==> src/rtl/sub_bytes_seq.sv <==
// AES SubBytes over a 128-bit state, streamed through LANES registered sbox ROMs.
// One state in flight: IDLE -> ISSUE (N groups) -> DRAIN -> DONE -> IDLE.

module sub_bytes_seq_sbox (
  input  logic       clk_i,
  input  logic [7:0] addr_i,
  output logic [7:0] dout_o
);

  localparam logic [0:255][7:0] SBOX = {
    128'h637c777bf26b6fc53001672bfed7ab76,
    128'hca82c97dfa5947f0add4a2af9ca472c0,
    128'hb7fd9326363ff7cc34a5e5f171d83115,
    128'h04c723c31896059a071280e2eb27b275,
    128'h09832c1a1b6e5aa0523bd6b329e32f84,
    128'h53d100ed20fcb15b6acbbe394a4c58cf,
    128'hd0efaafb434d338545f9027f503c9fa8,
    128'h51a3408f929d38f5bcb6da2110fff3d2,
    128'hcd0c13ec5f974417c4a77e3d645d1973,
    128'h60814fdc222a908846eeb814de5e0bdb,
    128'he0323a0a4906245cc2d3ac629195e479,
    128'he7c8376d8dd54ea96c56f4ea657aae08,
    128'hba78252e1ca6b4c6e8dd741f4bbd8b8a,
    128'h703eb5664803f60e613557b986c11d9e,
    128'he1f8981169d98e949b1e87e9ce5528df,
    128'h8ca1890dbfe6426841992d0fb054bb16
  };

  always_ff @(posedge clk_i) begin
    dout_o <= SBOX[addr_i];
  end

endmodule

module sub_bytes_seq #(
  parameter int unsigned LANES = 1
) (
  input  logic         clk,
  input  logic         rst_n,
  input  logic         in_valid,
  output logic         in_ready,
  input  logic [127:0] in_state,
  output logic         out_valid,
  input  logic         out_ready,
  output logic [127:0] out_state,
  output logic         busy
);

  localparam int unsigned N    = 16 / LANES;
  localparam int unsigned IDXW = (N > 1) ? $clog2(N) : 1;
  localparam logic [IDXW-1:0] LAST_IDX = IDXW'(N - 1);

  typedef enum logic [1:0] {
    IDLE  = 2'd0,
    ISSUE = 2'd1,
    DRAIN = 2'd2,
    DONE  = 2'd3
  } state_t;

  // Byte 0 is the most significant byte of the 128-bit word.
  typedef logic [0:15][7:0] blk_t;

  state_t          state_q, state_d;
  logic [IDXW-1:0] idx_q, idx_d;
  logic [IDXW-1:0] wr_idx_q, wr_idx_d;
  logic            pipe_vld_q, pipe_vld_d;
  blk_t            in_buf_q;
  blk_t            result_q, result_d;
  blk_t            out_state_q;

  logic [7:0] sb_addr [LANES];
  logic [7:0] sb_dout [LANES];

  for (genvar j = 0; j < LANES; j++) begin : g_lane
    assign sb_addr[j] = in_buf_q[4'(32'(idx_q) * LANES + 32'(j))];

    sub_bytes_seq_sbox u_sbox (
      .clk_i  (clk),
      .addr_i (sb_addr[j]),
      .dout_o (sb_dout[j])
    );
  end

  // Sbox outputs are only merged when pipe_vld_q marks them as a real issue.
  always_comb begin
    result_d = result_q;
    if (pipe_vld_q) begin
      for (int unsigned j = 0; j < LANES; j++) begin
        result_d[4'(32'(wr_idx_q) * LANES + j)] = sb_dout[j];
      end
    end
  end

  always_comb begin
    state_d    = state_q;
    idx_d      = idx_q;
    wr_idx_d   = idx_q;
    pipe_vld_d = (state_q == ISSUE);
    in_ready   = 1'b0;
    out_valid  = 1'b0;
    busy       = (state_q != IDLE);
    case (state_q)
      IDLE: begin
        in_ready = 1'b1;
        if (in_valid) begin
          state_d = ISSUE;
          idx_d   = '0;
        end
      end
      ISSUE: begin
        if (idx_q == LAST_IDX) begin
          state_d = DRAIN;
        end else begin
          idx_d = idx_q + 1'b1;
        end
      end
      DRAIN: begin
        state_d = DONE;
      end
      DONE: begin
        out_valid = 1'b1;
        if (out_ready) begin
          state_d = IDLE;
        end
      end
      default: begin
        state_d = IDLE;
      end
    endcase
  end

  always_ff @(posedge clk) begin
    if (!rst_n) begin
      state_q     <= IDLE;
      idx_q       <= '0;
      wr_idx_q    <= '0;
      pipe_vld_q  <= 1'b0;
      out_state_q <= '0;
    end else begin
      state_q    <= state_d;
      idx_q      <= idx_d;
      wr_idx_q   <= wr_idx_d;
      pipe_vld_q <= pipe_vld_d;
      if (state_q == DRAIN) begin
        out_state_q <= result_d;
      end
    end
  end

  // Datapath registers need no reset: every byte is rewritten before use.
  always_ff @(posedge clk) begin
    if (state_q == IDLE && in_valid) begin
      in_buf_q <= in_state;
    end
    result_q <= result_d;
  end

  assign out_state = out_state_q;

endmodule

==> config.mk <==
export PLATFORM = asap7
export DESIGN_NAME = sub_bytes_seq
export DESIGN_NICKNAME = d
export VERILOG_FILES = /design/src/rtl/sub_bytes_seq.sv
export SDC_FILE = /design/constraint.sdc
export NUM_CORES = 1
export LEC_CHECK = 0
export BUFFER_PORTS_ARGS = -buffer_cell BUFx2_ASAP7_75t_R
export CAP_MARGIN = 20
export CORE_MARGIN = 1.2
export CORE_UTILIZATION = 59
export CORNER = BC
export CTS_CLUSTER_DIAMETER = 20
export DETAILED_ROUTE_END_ITERATION = 8
export PLACE_DENSITY = 0.92
export SKIP_CTS_REPAIR_TIMING = 1
export SLEW_MARGIN = 20
export SYNTH_ARGS = -nofsm -noshare
export SYNTH_HDL_FRONTEND = slang
export SYNTH_SLANG_ARGS = --single-unit
==> constraint.sdc <==
# times in ps, capacitances in fF
create_clock -name clk -period 450 [get_ports clk]
set_clock_uncertainty 15 [all_clocks]
set_input_delay 22.5 -clock clk [delete_from_list [all_inputs] [get_ports clk]]
set_output_delay 22.5 -clock clk [all_outputs]
set_load 1 [all_outputs]
[Word-level counts from Yosys, hierarchy flattened]
Memories as Yosys holds them, arrays and structs flattened. A register that Yosys moved wholly into a read port is not among the register bits.
Index checks and enable logic that the tools add are counted.
Storage, ports and cells
  register bits: 395
  bits in read-only memories: 2048
  input bits: 132
  output and inout bits: 131
  logic and storage cells: 91
  memories kept: 1
Operators by class
  add/sub/neg operators: 1
  $lt $le $gt $ge: 3
  eq/ne operators: 8
  muxes and demuxes: 16
  bitwise operators: 3
  reduce and logical (&&, ||, !) cells: 7
Memory list
  (name not given): depth 256, bits a word 8, rd ports 1, clocked after memory_dff 1, wr ports 0, RTL line 30  | dout_o <= SBOX[addr_i];
Operator list (count)
  128-bit bitwise mux: 1
  128-bit 2-to-1 mux: 1
  8-bit binary-select mux with 4-bit select: 1
  8-bit demux with 4-bit select: 1
  8-bit 2-to-1 mux: 3
  5-bit greater-or-equal comparator, second input constant: 2
  4-bit inverter with 5-bit output: 2
  8-bit inverter with 9-bit output: 1
  4-bit 2-to-1 mux: 2
  2-bit case mux with 4 select lines: 1
  4-bit case mux with 2 select lines: 1
  2-bit 2-to-1 mux: 3
  2-bit != test, second input constant: 3
  3-bit AND reduction: 2
  5-bit by 1-bit < comparator with 1-bit output, second input constant: 1
  4-bit by 1-bit adder with 4-bit output, second input constant: 1
  2-bit == test, second input constant: 2
  4-bit == test, second input constant: 1
  2-bit nonzero test: 2
  2-bit by 1-bit == test with 1-bit output, second input constant: 1
  1-bit logical AND: 2
  2-bit zero test: 1
  1-bit 2-to-1 mux: 2
  2-bit by 1-bit != test with 1-bit output, second input constant: 1

[Longest topological paths before layout]
Gate-level depths: netlist of run 1.
  word-level depth: 7
  depth in mapped cells: 15
  depth with buffers taken out: 10

[By module]
Synthesis of run 1 repeated with hierarchy kept, for this count alone.
Unflattened totals
  cell total of the unflattened synthesis: 2278
  area, all modules: 288.844 sq um
By module, submodules not included
  sub_bytes_seq: instances 1, cells an instance 1699, area an instance 228.454 sq um, seq. area each 115.182 sq um
  sub_bytes_seq_sbox: instances 1, cells an instance 579, area an instance 60.390 sq um, seq. area each 2.333 sq um

[Least setup slack after synthesis of run 1]
Ideal clock, no wire load.
  path kind: register -> register
  from: register idx_q[0]
  to: register g_lane[0].u_sbox.dout_o[0]
  setup time: 8.9 ps
  arrival: 301.2 ps
  required time: 426.1 ps
  setup slack: 124.9 ps
  stages on the path, launching flop included: 14
  path buffers: 4
  period minus slack after synthesis: 325.1 ps
  path through: DFFHQNx1 > BUFx6f > BUFx12f > BUFx12f > NAND2x1 > AO33x2 > OA21x2 > BUFx3 > OR3x2 > AO21x1 > OA211x2 > OR3x1 > OA211x2 > OA221x2
Between the ends
  cells in the longest elaborated chain, start to end: 5
Ends and longest elaborated chain
  start, declared: RTL line 64  | logic [IDXW-1:0] idx_q, idx_d;
  start signal, assigned: RTL line 141  | idx_q <= idx_d;
  4-bit inverter with 5-bit output (not written as such): RTL line 75  | assign sb_addr[j] = in_buf_q[4'(32'(idx_q) * LANES + 32'(j))];
  8-bit binary-select mux with 4-bit select: RTL line 75
  8-bit 2-to-1 mux (not written as such) (2 in a row): RTL line 75
  8-bit inverter with 9-bit output (not written as such): RTL line 30
  end, declared: RTL line 7  | output logic [7:0] dout_o
No other way between the ends. The select of a mux whose other input is x is not followed.
A chain may end at the register's enable or synchronous reset.

[Final worst setup path of run 1]
  from: register idx_q[0]
  to: register g_lane[0].u_sbox.dout_o[1]
The elaborated chain is that of the path after synthesis.

==> flow_summary.toml, run 1 <==
[run_status]
status = "complete, but fails checks"
violations = "negative hold slack"

[route]
drt_pass1_iterations = 5
wl_m3_um = 4718
routed-wl-m4_um = 1421
via_per_inst = 8.656
ant_nets = 0
num_vias = 26626
avgRoutedWirePerCell_um = 3.104
drt_wl_total_um = 9549
wl_m2_um = 2497
drtIter0Drc = 907
drcViolationCount = 0

[finish]
final_common_cell = "BUFx2"
syn_to_final_growth_pct = 19.68
antenna_cells = 0
final_cell_mix = "BUFx2 (779), DFFHQNx1 (401), AO21x1 (341)"
instances_no_fill = 3076
multi_input_area_um2 = 147.1
seqCellArea_um2 = 117.5
n_fill_cell = 1878
layout-drive-gt1-share_pct = 48.22
nets = 3032

[synthesis]
synthFlopType = "DFFHQNx1"
synthCells = 2277
yosysTopAreaCell = "DFFHQNx1"
synth_area_per_cell_um2 = 0.1274
ys_seq_area_share_pct = 40.51
synth_nets = 2409
ys_async_sr_fraction_pct = 0
synth_seq_cells = 403
synth_top_cell_area_share_pct = 40.51
yosysWarnings = 1
syn_area_um2 = 290.1
ys_top_cells_by_area = "DFFHQNx1 (41%), AO21x1 (10%), OA211x2 (8.5%)"
synthDistinctLibCells = 45

[die]
die_width_um = 24.57
rows = 81
core_area_um2 = 483.0
num_io_pins = 263
fp.dieArea_um2 = 603.9
die_y_um = 24.57
start_util_pct = 60.06

[sta]
final_max_slew_viol_count = 0
rsz0062_at_grt = "false"
slew_headroom_pct = 24.91
max_freq_ghz = 2.362
hold-worst-slack_ps = -17.22
fin_crit_sh_pct = 94.08
hold_violations = 44
worst_slew_pin_slew_ps = 240.3
setup_viol = 0
layout_setup_ws_ps = 26.65
layout_min_cycle_time_ps = 423.3
fin_tns_setup_ps = 0

[place]
gp_congestion = 0.6846
dp_slack_ps = 61.26
dp.cells = 2524
port_buffers = 262
dpl.hpwl_um = 4895

[clocking]
clk_latency_ps = 75
cts_buffers = 21
clk_pin_slew_ps = 23
cts.sinks = 403
root_buffer = "BUFx8"
cts.path.max_buffers = 3
htreeDepth = 1
cts_tree = "done"

[setup_path]
critPathMaxStageDelay_ps = 54
worstPathArrival_ps = 464
critPathLaunchType = "flop"
critical_path_buf_inv_count = 2
required_ps = 491
path_cells = "BUFx6f, OA211x2, OA33x2, NAND2x2, BUFx3, AND2x2, AO32x1, AOI211x1, OA211x2, AOI211x1"
critical_path.max_fanout = 56
cpMaxStageDelayCell = "DFFHQNx2"
cp.depth = 10
endpoint_kind = "flop"
cp_top_family = "compound AO/OA/AOI/OAI gates"
path_class = "flop to flop"
r2r_cells = 10

[global_routing]
grt_pass1_vias = 19851
gr-usage-all-layers_pct = 13.29
grt_pass1_wl_um = 10700
overflow = 0
grt_max_degree = 129

[pwr]
power_frac_comb_pct = 46.3
leakagePower_uw = 0.2216
clock_power_share_pct = 17.9
p_int_uw = 3508
p_seq_share_pct = 35.8
power.switching_uw = 2048
power.density_mw_per_mm2 = 16000
p_sw_share_pct = 36.86
vdd_ir_drop_max_v = 0.01098

[job]
drv_cap = 0

[min_path]
holdPathStages = 5
worstHoldPathType = "input pin to flop"
==> worst reg2reg max path: stages (launching register included) <==
cell,delay (ps)
DFFHQNx2,54
BUFx6f,29
OA211x2,64
OA33x2,38
NAND2x2,46
BUFx3,43
AND2x2,36
AO32x1,24
AOI211x1,14
OA211x2,36
AOI211x1,10
==> state kept, by name, indices dropped and copies added (netlist names) <==
register / count
in_buf_q: 128
idx_q: 4
out_state: 128
g_lane.u_sbox.dout_o: 8
result_q: 128
state_q: 2
wr_idx_q: 4
pipe_vld_q: 1
==> cell usage after synthesis, types with 5 or more instances <==
master      n
AND2x2    191
AND3x1     55
AND4x1      9
AO21x1    341
AO221x1    31
AO32x1     22
AO33x2      8
AOI211x1    5
AOI21x1   122
AOI22x1     6
BUFx2     178
BUFx3      12
BUFx6f      9
DFFHQNx1  403
INVx1     197
NAND2x1   136
NOR2x1    104
OA211x2   211
OA21x2     90
OA33x2      8
OAI21x1    17
OR2x2      18
OR3x1      43
OR4x1      11
OR5x1       5
==> per-layer routing <==
metal,up-vias,track usage (%),part of all wire [%]
M7,-,0.09193,0.76
M6,26,0.1708,0.42
M5,61,3.540,8.3
M4,809,4.470,15
M3,3285,26.19,49
M2,13315,30.64,26
M1,9130,-,-
==> final timing paths <==
| check | start | to | slack (ps) |
|---|---|---|---|
| hold / removal | in_state[91] | in_buf_q[91] | -17 |
| hold reg to reg | result_q[51] | result_q[51] | 19 |
| setup / recovery | idx_q[0] | g_lane[0].u_sbox.dout_o[1] | 27 |
| setup reg to reg | idx_q[0] | g_lane[0].u_sbox.dout_o[1] | 27 |
==> power by group through the flow <==
| stage | sequential [µW] | clock, µW | combinational, µW |
|---|---|---|---|
| 4_1_cts | 1970 | 979 | 2220 |
| 3_3_place_gp | 2010 | 0 | 2190 |
| 5_1_grt | 1990 | 1020 | 2590 |
| 2_1_floorplan | 1930 | 0 | 2020 |
| 6_report | 1990 | 995 | 2570 |
| 3_5_place_dp | 2020 | 0 | 2210 |
==> layout make-up <==
type	instances	area share (%)
Sequential cell	403	33.86
Tap cell	162	1.361
Timing Repair Buffer	807	17.36
Multi-Input combinational cell	1467	42.37
Inverter	200	2.545
Clock buffer	29	2.205
Clock inverter	8	0.3066
==> metrics by stage <==
| stage | util [%] | instance area (µm²) | total power (µW) |
|---|---|---|---|
| finish | 71.88 | 347.2 | 5556 |
| global route | 71.88 | 347.2 | 5610 |
| CTS | 64.05 | 309.4 | 5166 |
| detailed placement | 62.25 | 300.7 | 4225 |
| global placement | 62.25 | 300.7 | 4204 |
| floorplan | - | 290.1 | 3946 |
==> cell families after synthesis <==
group                      count (synthesis)  synth area share, %
AOI/OAI and AO/OA                        881                32.57
and+or+nand+nor                          582                17.86
buffers and inverters                    407                8.851
DFF                                      403                40.51
xor gates and xnor gates                   3               0.1659
adders and majority gates                  1              0.04523
No activity file was read; power rests on OpenSTA's default activity.
==> run 2: changes to the inputs <==
--- a/config.mk
+++ b/config.mk
@@ -12,6 +12,7 @@
 export CORNER = BC
 export CTS_CLUSTER_DIAMETER = 20
 export DETAILED_ROUTE_END_ITERATION = 8
+export HOLD_SLACK_MARGIN = 8.0
 export PLACE_DENSITY = 0.92
 export SKIP_CTS_REPAIR_TIMING = 1
 export SLEW_MARGIN = 20
==> flow_summary.toml, run 2 (synthesis results as in run 1) <==
[setup_path]
required_ps = 491
cp.depth = 11
critPathLaunchType = "flop"
critical_path.max_fanout = 56
cp_top_family = "compound AO/OA/AOI/OAI gates"
cpMaxStageDelayCell = "DFFHQNx2"
rrSetupSlack_ps = 22
r2r_cells = 11
worstPathArrival_ps = 469
cp-endpoint = "g_lane[0].u_sbox.dout_o[1]"
worstReg2RegStart = "idx_q[0]"
critPathMaxStageDelay_ps = 54
reg2reg_to = "g_lane[0].u_sbox.dout_o[1]"
path_cells = "BUFx6f, NAND2x1, OA211x2, OA33x2, NAND2x2, BUFx3, AND2x2, AO32x1, AOI211x1, OA211x2, AOI211x1"
endpoint_kind = "flop"
critical_path_buf_inv_count = 2
cp-startpoint = "idx_q[0]"
path_class = "flop to flop"

[run_status]
violations = "negative hold slack"
status = "complete, but fails checks"

[die]
die_width_um = 24.57
num_io_pins = 263
core_area_um2 = 483.0
fp.dieArea_um2 = 603.9
start_util_pct = 60.06
rows = 81
die_y_um = 24.57

[clocking]
cts_tree = "done"
clk_pin_slew_ps = 27
clk_latency_ps = 76
cts.path.max_buffers = 3
root_buffer = "BUFx8"
cts_buffers = 21
cts.sinks = 403
htreeDepth = 1

[finish]
final_common_cell = "BUFx2"
nets = 3033
syn_to_final_growth_pct = 19.70
final_cell_mix = "BUFx2 (780), DFFHQNx1 (401), AO21x1 (341)"
antenna_cells = 0
layout-drive-gt1-share_pct = 48.23

[sta]
hold-worst-slack_ps = -20.20
layout_min_cycle_time_ps = 427.7
final_max_slew_viol_count = 0
fin_crit_sh_pct = 95.05
setup_viol = 0
rsz0062_at_grt = "false"
max_freq_ghz = 2.338
fin_tns_setup_ps = 0
worst_slew_pin_slew_ps = 227.5
hold_violations = 57
slew_headroom_pct = 28.91

[place]
port_buffers = 262
gp_congestion = 0.6846
dpl.hpwl_um = 4895

[route]
ant_nets = 0
drt_wl_total_um = 9639
via_per_inst = 8.720
avgRoutedWirePerCell_um = 3.133
drt_pass1_iterations = 5
drcViolationCount = 0
drtIter0Drc = 868
num_vias = 26831

[min_path]
hp-start = "in_state[89]"
worstHoldPathType = "input pin to flop"

[global_routing]
grt_pass1_wl_um = 10700
grt_pass1_vias = 19851
grt_max_degree = 129
overflow = 0
gr-usage-all-layers_pct = 13.29

[pwr]
power.density_mw_per_mm2 = 16010
leakagePower_uw = 0.2216
vdd_ir_drop_max_v = 0.01096

[job]
drv_cap = 0
## run 2: area by class of cell
cell class	instances	area, µm²
clock buffers	29	7.655
flip-flops and latches	403	117.5
clock inverters	8	1.064
multi-input cells	1467	147.1
repair buffers	808	60.35
well taps	162	4.724
inverters	200	8.835
fillers	1855	135.8
## run 2: layer usage
layer  routed length, µm  track usage (%)
M7                    54          0.09193
M6                    35           0.1708
M5                   889            3.540
M4                  1443            4.470
M3                  4769            26.19
M2                  2447            30.64
## run 2: per-stage QoR
stage	power [µW]	instance area (µm²)	std cells	util, %	worst slack [ps]
4_1_cts	5166	309.4	2561	64.05	60.16
3_5_place_dp	4225	300.7	2524	62.25	61.26
5_1_grt	5615	347.3	3077	71.89	27.76
6_report	5561	347.3	3077	71.89	22.28
3_3_place_gp	4204	300.7	2524	62.25	61.65
2_1_floorplan	3946	290.1	2277	-	124.9
## run 2: worst min path at each step
| stage | end | slack, ps | cells past startpoint |
|---|---|---|---|
| after floorplan | in_buf_q[15] | 11 | 1 |
| after global placement | result_q[50] | 19 | 1 |
| after detailed placement | result_q[49] | 19 | 1 |
| after CTS | in_buf_q[56] | -54 | 2 |
| after global routing | in_buf_q[89] | -21 | 5 |
| final | in_buf_q[89] | -20 | 5 |
## run 2: report_power, final
part / leakage, µW / switching [µW] / total, µW / internal [µW]
sequential: 0.0599 / 238 / 1990 / 1750
combinational: 0.153 / 1310 / 2570 / 1260
clock: 0.00829 / 505 / 997 / 492
## run 2: worst min-delay path: stages
cell	delay, ps
BUFx2	10
BUFx2	12
BUFx2	12
AO21x1	14
BUFx2	13
==> run 3: changes to the inputs <==
--- a/config.mk
+++ b/config.mk
@@ -14,6 +14,7 @@
 export DETAILED_ROUTE_END_ITERATION = 8
 export HOLD_SLACK_MARGIN = 8.0
 export PLACE_DENSITY = 0.92
+export REMOVE_ABC_BUFFERS = 1
 export SKIP_CTS_REPAIR_TIMING = 1
 export SLEW_MARGIN = 20
 export SYNTH_ARGS = -nofsm -noshare
==> flow_summary.toml, run 3 (synthesis results as in run 1) <==
[setup_path]
worstPathArrival_ps = 467
required_ps = 496
critical_path.max_fanout = 48
critPathLaunchType = "flop"
path_class = "flop to flop"
endpoint_kind = "flop"
r2r_cells = 10

[place]
dpl.hpwl_um = 4808
gp_congestion = 0.6485
dp_slack_ps = 59.03
placed_cell_area_um2 = 300.5
port_buffers = 262

[sta]
layout_min_cycle_time_ps = 420.6
hold-worst-slack_ps = -15.93
fin_tns_setup_ps = 0
rsz0062_at_grt = "false"
layout_setup_ws_ps = 29.40
slew_headroom_pct = -4.097
setup_viol = 0
fin_crit_sh_pct = 93.47
worst_slew_pin_slew_ps = 333.1
final_max_slew_viol_count = 34
max_freq_ghz = 2.378
hold_violations = 58

[pwr]
p_total_uw = 5490
leakagePower_uw = 0.2207
vdd_ir_drop_max_v = 0.009794
power.density_mw_per_mm2 = 15840

[route]
drt_wl_total_um = 8675
drcViolationCount = 0
drt_pass1_iterations = 7
via_per_inst = 8.371
wl_m3_um = 4277
routed-wl-m4_um = 1353
avgRoutedWirePerCell_um = 2.824
num_vias = 25715
drtIter0Drc = 1032
wl_m2_um = 2532
ant_nets = 0

[min_path]
worstHoldPathType = "input pin to flop"
holdPathStages = 5

[finish]
layout-drive-gt1-share_pct = 48.14
nets = 3028
final_common_cell = "BUFx2"
antenna_cells = 0
syn_to_final_growth_pct = 19.46
final_cell_mix = "BUFx2 (777), DFFHQNx1 (401), AO21x1 (341)"
fin_util_pct = 71.74
n_fill_cell = 1812
design_area_um2 = 346.5

[global_routing]
grt_pass1_wl_um = 10510
overflow = 0
gr-usage-all-layers_pct = 12.97
grt_max_degree = 131
grt_pass1_vias = 19541

[run_status]
violations = "negative hold slack, max-slew violations"
status = "complete, but fails checks"

[clocking]
cts_buffers = 20
cts_tree = "done"
root_buffer = "BUFx8"
cts.path.max_buffers = 3
cts.sinks = 403
htreeDepth = 1
clk_latency_ps = 73
clk_pin_slew_ps = 17

[die]
die_y_um = 24.57
die_width_um = 24.57
rows = 81
start_util_pct = 60.06
core_area_um2 = 483.0
fp.dieArea_um2 = 603.9
num_io_pins = 263

[job]
drv_cap = 0
-- run 3: worst paths after layout --
kind | slack (ps) | startpoint | to
max | 29 | idx_q[0] | g_lane[0].u_sbox.dout_o[0]
max reg2reg | 29 | idx_q[0] | g_lane[0].u_sbox.dout_o[0]
min reg2reg | 19 | result_q[54] | result_q[54]
min | -16 | in_state[88] | in_buf_q[88]
-- run 3: metrics by stage --
step	hold slack (ps)	std cells
final	-15.93	3072
after global routing	-20.23	3072
after CTS	-55.54	2559
after floorplan	8.062	2070
after detailed placement	19.19	2523
after global placement	18.88	2523
-- run 3: layout make-up --
type	count	area (µm²)	area share, %
clock inverters	7	1.210	0.3492
clock buffers	29	7.407	2.137
multi-input cells	1467	147.1	42.44
repair buffers	804	59.73	17.24
well taps	162	4.724	1.363
flip-flops and latches	403	117.5	33.92
inverters	200	8.835	2.550
-- run 3: power by group --
| group | total (µW) | leakage [µW] | switching, µW | internal, µW |
|---|---|---|---|---|
| sequential | 1980 | 0.0599 | 225 | 1750 |
| clock | 962 | 0.00797 | 487 | 474 |
| combinational | 2550 | 0.153 | 1280 | 1260 |
-- run 3: worst max-delay path, cell delays in order, from the launching register on --
cell      delay, ps
DFFHQNx2         58
BUFx6f           29
NAND2x1          20
AO33x2           27
OAI21x1          27
AND2x2           72
OA211x2          55
AO21x1           17
AO32x1           24
AOI21x1          11
OA221x2          16
-- run 3: routing by layer --
metal	share of wire [%]	vias up	GRT usage, %
M1	-	9122	-
M4	16	556	4.558
M3	49	3083	25.30
M7	0.12	-	0
M2	29	12928	30.38
M5	5.6	24	3.192
M6	0.16	2	0
